===== config.mk =====
export PLATFORM = ihp-sg13g2
export DESIGN_NAME = mm_operand_loader
export DESIGN_NICKNAME = d
export VERILOG_FILES = /design/src/rtl/mm_operand_loader.sv
export SDC_FILE = /design/constraint.sdc
export NUM_CORES = 1
export LEC_CHECK = 0
export BUFFER_PORTS_ARGS = -buffer_cell sg13g2_buf_4
export CAP_MARGIN = 10
export CELL_PAD_IN_SITES_DETAIL_PLACEMENT = 1
export CELL_PAD_IN_SITES_GLOBAL_PLACEMENT = 2
export CORE_MARGIN = 24
export CORE_UTILIZATION = 41
export CTS_CLUSTER_SIZE = 5
export DETAILED_ROUTE_END_ITERATION = 6
export PLACE_DENSITY = 0.95
export SLEW_MARGIN = 20
export SYNTH_ARGS = -nofsm -noshare
export SYNTH_HDL_FRONTEND = slang
export SYNTH_SLANG_ARGS = --single-unit

===== constraint.sdc =====
create_clock -name clk -period 2.56 [get_ports clk]
set_input_delay 0.256 -clock clk [delete_from_list [all_inputs] [get_ports clk]]
set_output_delay 0.256 -clock clk [all_outputs]
set_load 0.02 [all_outputs]

===== src/rtl/mm_operand_loader.sv =====
// mm_operand_loader: collects DIM*DIM elements of A and then of B, one byte per
// strobe rise, launches the multiplier core with a one-cycle start pulse and
// keeps both operand matrices frozen until the core reports done.
//
// Handshake with the core: start is a registered one-cycle pulse, raised only
// while core_busy is low; the loader then sits in RUN until core_done pulses
// (core_busy is not looked at in RUN). Bytes arrive on data_in and are
// qualified by a rising edge on the asynchronous strobe_in pin, after a
// three-flop synchroniser; data_in must stay stable until the capture edge.
module mm_operand_loader #(
  parameter  int DIM   = 2,
  parameter  int WIDTH = 8,
  localparam int NELEM = 2 * DIM * DIM,
  localparam int CW    = $clog2(NELEM + 1)
) (
  input  logic                       clk,
  input  logic                       rst_n,
  input  logic                       ena,
  input  logic [WIDTH-1:0]           data_in,
  input  logic                       strobe_in,
  input  logic                       clear,
  input  logic                       core_busy,
  input  logic                       core_done,
  output logic [DIM*DIM*WIDTH-1:0]   mat_a,
  output logic [DIM*DIM*WIDTH-1:0]   mat_b,
  output logic                       start,
  output logic [CW-1:0]              elem_count,
  output logic                       loader_busy,
  output logic                       overrun,
  output logic [1:0]                 dbg_state
);

  localparam int NA = DIM * DIM;

  typedef enum logic [1:0] {
    IDLE  = 2'd0,
    LOAD  = 2'd1,
    ISSUE = 2'd2,
    RUN   = 2'd3
  } state_t;

  state_t                     r_state;
  state_t                     w_state_n;
  logic                       r_s1, r_s2, r_s3;
  logic [CW-1:0]              r_count;
  logic [CW-1:0]              w_count_n;
  logic                       r_start, w_start_n;
  logic                       r_busy;
  logic                       r_overrun, w_overrun_n;
  logic                       w_capture;
  logic                       w_edge;
  logic                       w_accept;
  logic                       w_active;
  logic [DIM*DIM*WIDTH-1:0]   r_mat_a, r_mat_b;

  assign w_edge   = r_s2 & ~r_s3;
  assign w_active = (r_state == ISSUE) || (r_state == RUN);
  assign w_accept = w_edge & ena & ((r_state == IDLE) || (r_state == LOAD));

  // Strobe synchroniser; runs every cycle so enable does not swallow an edge mid-flight.
  always_ff @(posedge clk or negedge rst_n) begin
    if (!rst_n) begin
      r_s1 <= 1'b0;
      r_s2 <= 1'b0;
      r_s3 <= 1'b0;
    end else begin
      r_s1 <= strobe_in;
      r_s2 <= r_s1;
      r_s3 <= r_s2;
    end
  end

  // Next-state, element counter, start pulse and overrun flag; clear overrides everything.
  always_comb begin
    w_state_n   = r_state;
    w_count_n   = r_count;
    w_start_n   = 1'b0;
    w_overrun_n = r_overrun;
    w_capture   = 1'b0;
    if (clear) begin
      w_state_n   = IDLE;
      w_count_n   = '0;
      w_overrun_n = 1'b0;
    end else begin
      if (w_edge && ena && w_active) w_overrun_n = 1'b1;
      case (r_state)
        IDLE, LOAD: begin
          if (w_accept) begin
            w_capture = 1'b1;
            if (r_count < CW'(NELEM)) w_count_n = r_count + CW'(1);
            w_state_n = (r_count == CW'(NELEM - 1)) ? ISSUE : LOAD;
          end
        end
        ISSUE: begin
          if (ena && !core_busy) begin
            w_start_n = 1'b1;
            w_state_n = RUN;
          end
        end
        RUN: begin
          // core_done is honoured even while ena is low.
          if (core_done) begin
            w_state_n = IDLE;
            w_count_n = '0;
          end
        end
        default: w_state_n = IDLE;
      endcase
    end
  end

  // State register and registered control outputs.
  always_ff @(posedge clk or negedge rst_n) begin
    if (!rst_n) begin
      r_state   <= IDLE;
      r_count   <= '0;
      r_start   <= 1'b0;
      r_busy    <= 1'b0;
      r_overrun <= 1'b0;
    end else begin
      r_state   <= w_state_n;
      r_count   <= w_count_n;
      r_start   <= w_start_n;
      r_busy    <= (w_state_n == ISSUE) || (w_state_n == RUN);
      r_overrun <= w_overrun_n;
    end
  end

  // Operand storage: only a captured byte writes, so matrices stay frozen in ISSUE/RUN.
  always_ff @(posedge clk or negedge rst_n) begin
    if (!rst_n) begin
      r_mat_a <= '0;
      r_mat_b <= '0;
    end else if (w_capture) begin
      for (int i = 0; i < NA; i++) begin
        if (r_count == CW'(i))      r_mat_a[i*WIDTH +: WIDTH] <= data_in;
        if (r_count == CW'(i + NA)) r_mat_b[i*WIDTH +: WIDTH] <= data_in;
      end
    end
  end

  assign mat_a       = r_mat_a;
  assign mat_b       = r_mat_b;
  assign start       = r_start;
  assign elem_count  = r_count;
  assign loader_busy = r_busy;
  assign overrun     = r_overrun;
  assign dbg_state   = r_state;

endmodule


==> results of run 1 <==
[path summary, 6_finish.rpt]
check / endpoint / slack, ps / cells past startpoint
worst min-delay path: overrun / 70 / 2
max in group asynchronous: mat_a[13] / 1650 / 4
min in group asynchronous: start / 120 / 1
worst max-delay path: mat_b[13] / 1110 / 3
worst max register to register: mat_b[13] / 1110 / 3
worst min register to register: r_s2 / 200 / 0
[kinds of logic (layout without fill, tap and decap cells)]
| logic type | count (synthesis) | count (layout) |
|---|---|---|
| multiplexers | 66 | 66 |
| AND/OR/NAND/NOR | 42 | 42 |
| buffers and inverters | 16 | 134 |
| AO/OA/AOI/OAI | 9 | 9 |
| flip-flops | 75 | 75 |
[worst register-to-register path: stages (launching register included)]
cell and delay [ps]:
dfrbpq_1 300, nand2_1 180, nor4_2 570, mux2_1 280
[synthesized netlist by cell type (all sizes together) (3+ instances only)]
cell    instances  area [sq um]
nor2            3          21.8
nand2b          4          47.2
buf             9           167
mux2           66          1200
nor3            7          70.8
nand2           8          61.7
nand3           4          36.3
inv             7          56.2
nor2b           4          39.9
a21oi           4          36.3
dfrbpq         75          3670
nand3b          4          50.8
[what timing repair did]
item                                   in CTS  in global routing
gates resized for setup                     0                  0
endpoints found under the hold margin       1                  0
hold buffers                                1                  0
setup buffers                               0                  0
[sequential cells by signal, indices dropped and copies added, names as in the netlist]
| register | cells |
|---|---|
| overrun | 1 |
| r_s3 | 1 |
| r_s1 | 1 |
| r_s2 | 1 |
| start | 1 |
| mat_b | 32 |
| mat_a | 32 |
| dbg_state | 1 |
| elem_count | 4 |
| loader_busy | 1 |
[per-stage QoR]
step / total power [mW] / instances
detailed placement: 1.93 / 303
finish: 2.69 / 326
CTS: 2.71 / 326
floorplan: 1.79 / 208
global route: 2.77 / 326
global placement: 1.92 / 303
[power by group through the flow]
stage,clock network [mW],registers (mW),logic (mW)
floorplan,0,1.74,0.0471
global placement,0,1.71,0.210
detailed placement,0,1.72,0.215
CTS,0.793,1.70,0.217
global route,0.841,1.71,0.227
finish,0.781,1.70,0.211
[area by class of cell]
| type | instances | area, sq um | share of cell area, % |
|---|---|---|---|
| timing repair buffer | 105 | 1400 | 19.3 |
| clock inverter | 5 | 27.2 | 0.374 |
| multi-input combinational | 117 | 1730 | 23.7 |
| sequential | 75 | 3670 | 50.5 |
| inverter | 7 | 56.2 | 0.773 |
| clock buffer | 17 | 392 | 5.38 |
[routing by layer]
layer	wire length, microns	up-vias
Metal1	-	1032
Metal2	6280	936
Metal3	5940	17
Metal4	110	2
Metal5	3	-
==> results.sh, run 1 <==
export IMPL_fin_crit_sh_pct=56.5
export IMPL_grt_pass1_wl_microns=18100
export IMPL_grt_util_metal4_pct=0
export IMPL_rows=30
export IMPL_peakVddDrop_v=0.00340
export IMPL_antenna_found_initial=0
export IMPL_use_metal3_pct=10.6
export IMPL_grt_use_total_pct=6.41
export IMPL_cp_slowest_cell="nor4_2"
export IMPL_dpl_instance_area_sq_um=6840
export IMPL_grt_util_metal2_pct=15.6
export IMPL_core_area_sq_um=13300
export IMPL_syn_avg_cell_area_sq_um=27.0
export IMPL_synth_ff_type="dfrbpq_1"
export IMPL_cts_clk_slew_worst_paths_ps=30
export IMPL_max_stage_delay_ps=570
export IMPL_final_util_pct=54.8
export IMPL_arrival_ps=1660
export IMPL_synth_distinct_cells=30
export IMPL_synth_simple_gate_area_share_pct=7.81
export IMPL_worst_hold_path_type="input port to flip-flop"
export IMPL_syn2layout_area_growth_pct=29.4
export IMPL_crit_type="flip-flop to flip-flop"
export IMPL_start_util_pct=42.3
export IMPL_final_layout_size_suffix_gt1_share_pct=34.7
export IMPL_clock_path_buffers=2
export IMPL_synth_seq_cells=75
export IMPL_required_ps=2770
export IMPL_grt_max_degree=17
export IMPL_worstHoldStart="clear"
export IMPL_comb_power_share_pct=7.9
export IMPL_setup_tns_ps=0
export IMPL_die_area_sq_um=27300
export IMPL_max_cap_violations=0
export IMPL_status="finished, violations left"
export IMPL_nWellTaps=0
export IMPL_crit_chain="nand2_1 -> nor4_2 -> mux2_1"
export IMPL_grt_pass1_vias=2232
export IMPL_syn_num_nets=223
export IMPL_power_leakage_nw=408
export IMPL_share_seq_of_total_power_pct=63.1
export IMPL_swShare_pct=16.2
export IMPL_totalWireLength_microns=12300
export IMPL_die_x_microns=165
export IMPL_violations="max-fanout violations"
export IMPL_final_cell_mix="buf_4 (88), dfrbpq_1 (75), mux2_1 (66)"
export IMPL_syn_area_sq_um=5620
export IMPL_drv_fanout=1
export IMPL_synthCells=208
export IMPL_fin_skew_ps=5.22
export IMPL_diodes=0
export IMPL_routedWlPerCell_microns=37.8
export IMPL_fin_crit_ps=1450
export IMPL_hold_violations=0
export IMPL_io_buffers=87
export IMPL_ys_seq_area_share_pct=65.3
export IMPL_setup_violations_final=0
export IMPL_path_max_fanout=8
export IMPL_switchingPower_mw=0.436
export IMPL_cts_max_level=4
export IMPL_synth_xor_area_share_pct=0
export IMPL_via_count=1987
export IMPL_drt_antenna_violating_nets=0
export IMPL_internal_power_mw=2.25
export IMPL_busiest_layer="Metal2"
export IMPL_gp_congestion=0.539
export IMPL_slew_headroom_pct=74.2
export IMPL_vias_per_cell=6.10
export IMPL_cts_root_buf="buf_4"
export IMPL_drcViolationCount=0
export IMPL_powerDensity_nw_per_um2=370
export IMPL_rsz0062_at_grt="false"
export IMPL_synth_compound_area_share_pct=1.61
export IMPL_first_pass_iters=4
export IMPL_clkSinkCount=75
export IMPL_cp_num_buf_inv=0
export IMPL_final_area_sq_um=7280
export IMPL_fmax_mhz=692
export IMPL_ios=88
export IMPL_worst_slew_pin_slew_ps=646
export IMPL_worstSetupEndpointType="flip-flop"
export IMPL_cts_buffers=17
export IMPL_die_y_microns=165
export IMPL_overflow=0
export IMPL_tritoncts="built"
export IMPL_final_common_cell="buf_4"
export IMPL_critPathLaunchType="flip-flop"
export IMPL_timing_final_ws_setup_ps=1110
export IMPL_fin_hold_ws_ps=73.1
export IMPL_ys_warn_count=1
export IMPL_fillers=778
export IMPL_clock_latency_ps=330
export IMPL_clockPowerShare_pct=29.0
export IMPL_synthMuxAreaShare_pct=21.3
export IMPL_dp_hpwl_microns=9650
export IMPL_final_nets=338
export IMPL_worstSetupStartpoint="elem_count[0]"
export IMPL_r2r_start="elem_count[0]"
export IMPL_dp_slack_ps=929
export IMPL_crit_family="simple AND/OR/NAND/NOR gates"
export IMPL_slew_violations=0
export IMPL_synth_comb_area_leader="multiplexers"
export IMPL_first_iter_violations=97
Note: power is estimated with default switching activity, not from simulation.
==> run 2, diff against run 1 <==
--- a/config.mk
+++ b/config.mk
@@ -10,10 +10,10 @@
 export CELL_PAD_IN_SITES_DETAIL_PLACEMENT = 1
 export CELL_PAD_IN_SITES_GLOBAL_PLACEMENT = 2
 export CORE_MARGIN = 24
-export CORE_UTILIZATION = 41
+export CORE_UTILIZATION = 38
 export CTS_CLUSTER_SIZE = 5
 export DETAILED_ROUTE_END_ITERATION = 6
-export PLACE_DENSITY = 0.95
+export PLACE_DENSITY = 0.93
 export SLEW_MARGIN = 20
 export SYNTH_ARGS = -nofsm -noshare
 export SYNTH_HDL_FRONTEND = slang
==> constraint.sdc (replaced) <==
create_clock -name clk -period 1.4 [get_ports clk]
set_input_delay 0.14 -clock clk [delete_from_list [all_inputs] [get_ports clk]]
set_output_delay 0.14 -clock clk [all_outputs]
set_load 0.02 [all_outputs]
==> results.sh, run 2 (same netlist as run 1, synthesis figures left out) <==
export IMPL_drcViolationCount=0
export IMPL_vias_per_cell=6.14
export IMPL_arrival_ps=1440
export IMPL_start_util_pct=39.5
export IMPL_max_cap_violations=0
export IMPL_grt_pass1_vias=2298
export IMPL_worst_hold_path_type="input port to flip-flop"
export IMPL_path_max_fanout=8
export IMPL_peakVddDrop_v=0.00949
export IMPL_dpl_instance_area_sq_um=6900
export IMPL_antenna_found_initial=0
export IMPL_setup_tns_ps=0
export IMPL_r2r_cells=4
export IMPL_fin_skew_ps=3.01
export IMPL_rows=31
export IMPL_worstSetupEndpointType="flip-flop"
export IMPL_clock_path_buffers=2
export IMPL_nWellTaps=0
export IMPL_comb_power_share_pct=8.0
export IMPL_gp_congestion=0.536
export IMPL_switchingPower_mw=0.808
export IMPL_worst_slew_pin_slew_ps=256
export IMPL_worstSetupStartpoint="elem_count[0]"
export IMPL_drt_antenna_violating_nets=0
export IMPL_die_y_microns=170
export IMPL_grt_pass1_wl_microns=18800
export IMPL_cts_root_buf="buf_4"
export IMPL_status="finished, violations left"
export IMPL_fin_crit_sh_pct=87.4
export IMPL_r2r_slack_ps=180
export IMPL_worstHoldStart="data_in[4]"
export IMPL_slew_headroom_pct=89.8
export IMPL_clock_latency_ps=340
export IMPL_syn2layout_area_growth_pct=31.3
export IMPL_r2r_start="elem_count[0]"
export IMPL_worstSetupEndpoint="mat_a[26]"
export IMPL_required_ps=1620
export IMPL_power_leakage_nw=460
export IMPL_ios=88
export IMPL_setup_violations_final=0
export IMPL_final_cell_mix="buf_4 (88), dfrbpq_1 (75), mux2_1 (66)"
export IMPL_diodes=0
export IMPL_grt_use_total_pct=6.14
export IMPL_slew_violations=0
export IMPL_violations="max-fanout violations"
export IMPL_via_count=2064
export IMPL_r2r_end="mat_a[26]"
export IMPL_share_seq_of_total_power_pct=62.9
export IMPL_final_common_cell="buf_4"
export IMPL_overflow=0
export IMPL_critPathLaunchType="flip-flop"
export IMPL_die_area_sq_um=28800
export IMPL_internal_power_mw=4.13
export IMPL_tritoncts="built"
export IMPL_crit_type="flip-flop to flip-flop"
export IMPL_cts_clk_slew_worst_paths_ps=30
export IMPL_final_nets=348
export IMPL_cts_max_level=4
export IMPL_clkSinkCount=75
export IMPL_grt_max_degree=17
export IMPL_totalWireLength_microns=12700
export IMPL_clockPowerShare_pct=29.1
export IMPL_die_x_microns=170
export IMPL_powerDensity_nw_per_um2=668
export IMPL_io_buffers=87
export IMPL_rsz0062_at_grt="false"
export IMPL_hold_violations=0
export IMPL_fin_crit_ps=1220
export IMPL_routedWlPerCell_microns=37.9
export IMPL_first_iter_violations=103
export IMPL_dp_hpwl_microns=9830
export IMPL_final_layout_size_suffix_gt1_share_pct=34.8
export IMPL_first_pass_iters=4
export IMPL_final_area_sq_um=7390
export IMPL_core_area_sq_um=14200
export IMPL_swShare_pct=16.4
export IMPL_drv_fanout=1
export IMPL_cts_buffers=17
export IMPL_fmax_mhz=817
==> run 2: cell type report <==
| cell class | count | area [sq um] |
|---|---|---|
| inverter | 7 | 56.2 |
| clock buffer | 17 | 392 |
| sequential | 75 | 3670 |
| fill | 859 | 6840 |
| clock inverter | 5 | 27.2 |
| timing repair buffer | 115 | 1510 |
| multi-input combinational | 117 | 1730 |
==> run 2: what timing repair did <==
action / 4_1_cts / 5_1_grt
endpoints found under the hold margin: 5 / 1
hold buffers: 3 / 1
gates resized for setup: 0 / 0
setup buffers: 0 / 0
==> run 2: worst min path at each step <==
| stage | endpoint | slack [ps] | depth (start not counted) |
|---|---|---|---|
| after floorplan | r_s1 | 170 | 0 |
| after global placement | r_s2 | 190 | 0 |
| after detailed placement | r_s2 | 200 | 0 |
| after CTS | mat_b[24] | 8 | 1 |
| after global routing | mat_a[24] | 2 | 2 |
| final | mat_a[20] | 30 | 2 |
==> run 2: stage by stage <==
stage / total power, mW / hold slack [ps] / instances / utilization, % / worst slack, ps
global route: 5.08 / 2.22 / 336 / 51.9 / 64.6
floorplan: 3.27 / 172 / 208 / - / 212
detailed placement: 3.53 / 197 / 310 / 48.5 / 180
global placement: 3.52 / 185 / 310 / 48.5 / 191
finish: 4.94 / 27.6 / 336 / 51.9 / 176
CTS: 4.97 / 8.25 / 335 / 51.8 / 162
==> run 2: power groups by stage <==
stage / combinational, mW / sequential (mW) / clock (mW)
after global placement: 0.386 / 3.13 / 0
after detailed placement: 0.394 / 3.13 / 0
after global routing: 0.422 / 3.11 / 1.55
final: 0.394 / 3.10 / 1.44
after floorplan: 0.0860 / 3.19 / 0
after CTS: 0.401 / 3.11 / 1.46
==> run 2: critical path, cell delays in order (launching register included) <==
cell      delay [ps]
dfrbpq_1         270
nand2_1          170
nor3_1           200
nand2_2          270
mux2_1           190
==> run 2: routing by layer <==
metal,global-route usage [%],up-vias,routed length [microns]
Metal5,0,-,0
Metal4,0,0,91
Metal3,9.80,22,5860
Metal2,15.4,990,6790
Metal1,-,1052,-
==> run 3, diff against run 2 <==
--- a/config.mk
+++ b/config.mk
@@ -5,15 +5,15 @@
 export SDC_FILE = /design/constraint.sdc
 export NUM_CORES = 1
 export LEC_CHECK = 0
+export ABC_AREA = 1
 export BUFFER_PORTS_ARGS = -buffer_cell sg13g2_buf_4
 export CAP_MARGIN = 10
 export CELL_PAD_IN_SITES_DETAIL_PLACEMENT = 1
 export CELL_PAD_IN_SITES_GLOBAL_PLACEMENT = 2
-export CORE_MARGIN = 24
-export CORE_UTILIZATION = 38
+export CORE_UTILIZATION = 34
 export CTS_CLUSTER_SIZE = 5
 export DETAILED_ROUTE_END_ITERATION = 6
-export PLACE_DENSITY = 0.93
+export PLACE_DENSITY = 0.92
 export SLEW_MARGIN = 20
 export SYNTH_ARGS = -nofsm -noshare
 export SYNTH_HDL_FRONTEND = slang
==> results.sh, run 3 <==
export IMPL_status="finished, violations left"
export IMPL_violations="max-fanout violations"
export IMPL_first_pass_iters=4
export IMPL_hold_violations=0
export IMPL_dpl_instance_area_sq_um=7370
export IMPL_synth_largest_area_cell="dfrbpq_1"
export IMPL_ys_seq_area_share_pct=61.5
export IMPL_critPathLaunchType="flip-flop"
export IMPL_cts_clk_slew_worst_paths_ps=30
export IMPL_totalWireLength_microns=15000
export IMPL_final_layout_size_suffix_gt1_share_pct=23.6
export IMPL_fin_crit_ps=1220
export IMPL_netlist_top_cells_count="nand2_1 (152), dfrbpq_1 (75), nand3_1 (33)"
export IMPL_path_max_fanout=8
export IMPL_core_area_sq_um=17000
export IMPL_grt_pass1_vias=3142
export IMPL_cp_slowest_cell="dfrbpq_1"
export IMPL_ios=88
export IMPL_rsz0062_at_grt="false"
export IMPL_hold_end="mat_a[26]"
export IMPL_final_cell_mix="nand2_1 (152), buf_4 (90), dfrbpq_1 (75)"
export IMPL_powerDensity_nw_per_um2=715
export IMPL_cp_common_cell="buf_1"
export IMPL_power_leakage_nw=571
export IMPL_die_x_microns=168
export IMPL_gp_congestion=0.489
export IMPL_wl_metal4_microns=246
export IMPL_fin_crit_sh_pct=87.4
export IMPL_hold_depth=3
export IMPL_drcViolationCount=0
export IMPL_clock_latency_ps=330
export IMPL_metal3_length_microns=6180
export IMPL_syn2layout_area_growth_pct=33.0
export IMPL_fin_hold_ws_ps=24.9
export IMPL_r2r_start="r_s2"
export IMPL_total_power_mw=5.68
export IMPL_peakVddDrop_v=0.00839
export IMPL_slew_headroom_pct=87.0
export IMPL_final_util_pct=46.8
export IMPL_r2r_cells=7
export IMPL_dp_slack_ps=149
export IMPL_cp_num_buf_inv=3
export IMPL_fillers=1167
export IMPL_worst_slew_pin_slew_ps=326
export IMPL_io_buffers=87
export IMPL_clock_path_buffers=2
export IMPL_routedWlPerCell_microns=29.7
export IMPL_worstSetupEndpointType="flip-flop"
export IMPL_synth_seq_cells=75
export IMPL_overflow=0
export IMPL_synthCells=358
export IMPL_grt_pass1_wl_microns=23700
export IMPL_final_nets=517
export IMPL_diodes=0
export IMPL_required_ps=1610
export IMPL_arrival_ps=1430
export IMPL_syn_avg_cell_area_sq_um=16.7
export IMPL_fin_cells=505
export IMPL_start_util_pct=35.2
export IMPL_max_stage_delay_ps=200
export IMPL_setup_violations_final=0
export IMPL_via_count=2913
export IMPL_r2r_end="mat_a[9]"
export IMPL_synth_ff_type="dfrbpq_1"
export IMPL_die_area_sq_um=28100
export IMPL_drv_fanout=1
export IMPL_tritoncts="built"
export IMPL_vias_per_cell=5.77
export IMPL_syn_area_sq_um=5970
export IMPL_antenna_found_initial=0
export IMPL_grt_max_degree=17
export IMPL_fin_skew_ps=9.41
export IMPL_slew_violations=0
export IMPL_clkSinkCount=75
export IMPL_synth_area_leaders="dfrbpq_1 (62%), nand2_1 (18%), nand3_1 (5.0%)"
export IMPL_dp_hpwl_microns=11500
export IMPL_final_common_cell="nand2_1"
export IMPL_place_inst=471
export IMPL_final_area_sq_um=7940
export IMPL_crit_type="flip-flop to flip-flop"
export IMPL_cts_root_buf="buf_4"
export IMPL_r2r_slack_ps=180
export IMPL_rows=34
export IMPL_cts_max_level=4
export IMPL_first_iter_violations=156
export IMPL_ys_warn_count=1
export IMPL_die_y_microns=168
export IMPL_drt_antenna_violating_nets=0
export IMPL_max_cap_violations=0
export IMPL_yosysMostFrequentCell="nand2_1"
export IMPL_syn_num_nets=373
export IMPL_crit_chain="nand2_1 -> nor3_1 -> buf_1 -> buf_1 -> buf_1 -> nand4_1 -> nand2_1"
export IMPL_synth_distinct_cells=19
export IMPL_nWellTaps=0
export IMPL_fmax_mhz=817
export IMPL_synth_top_area_share_pct=61.5
export IMPL_worstHoldStart="data_in[2]"
export IMPL_setup_tns_ps=0
export IMPL_timing_final_ws_setup_ps=176
export IMPL_worst_hold_path_type="input port to flip-flop"
export IMPL_crit_family="buffers and inverters"
export IMPL_wl_metal2_microns=8580
export IMPL_grt_use_total_pct=7.59
export IMPL_cts_buffers=17
==> run 3: how the worst max path moves through the flow <==
stage                             start         to  slack [ps]  depth (start not counted)
after floorplan           elem_count[1]  mat_a[21]         400                          5
after global placement      loader_busy  mat_b[15]         230                          8
after detailed placement  elem_count[2]  mat_b[22]         150                          9
after CTS                   loader_busy  mat_b[22]         130                          8
after global routing      elem_count[0]  mat_b[24]          20                          6
final                              r_s2   mat_a[9]         180                          7
==> run 3: final cells by class <==
class | instances | area [sq um] | share of cell area, %
clock inverter | 5 | 27.2 | 0.343
inverter | 18 | 105 | 1.33
timing repair buffer | 144 | 1740 | 22.0
multi-input combinational | 246 | 2000 | 25.2
clock buffer | 17 | 392 | 4.93
sequential | 75 | 3670 | 46.3
==> run 3: cells by family (layout without fill, tap and decap cells) <==
kind of cell / Yosys count / count (layout) / synth area share, %
and+or+nand+nor: 235 / 235 / 31.8
DFF: 75 / 75 / 61.5
buffers and inverters: 37 / 184 / 5.01
AOI/OAI and AO/OA: 11 / 11 / 1.67
==> run 3: metal layers <==
metal   track usage [%]  part of all wire [%]  vias to the layer above
Metal1                -                     -                     1516
Metal2             20.5                    57                     1359
Metal3             10.9                    41                       38
Metal4           0.0488                   1.6                        0
Metal5                0                     0                        -
==> run 3: where the power goes <==
group	internal [mW]	switching (mW)
clock	0.870	0.578
sequential	3.27	0.128
combinational	0.380	0.455
total	4.52	1.16
==> run 3: worst min-delay path, cell delays in order <==
cell	delay, ps
buf_4	90
nand2_1	50
nand2_1	40
==> run 3: repair_timing <==
| item | 4_1_cts | 5_1_grt |
|---|---|---|
| endpoints found under the setup margin | 0 | 14 |
| setup buffers | 0 | 7 |
| hold buffers | 4 | 1 |
| hold endpoints to repair | 3 | 3 |
| gates resized for setup | 0 | 2 |
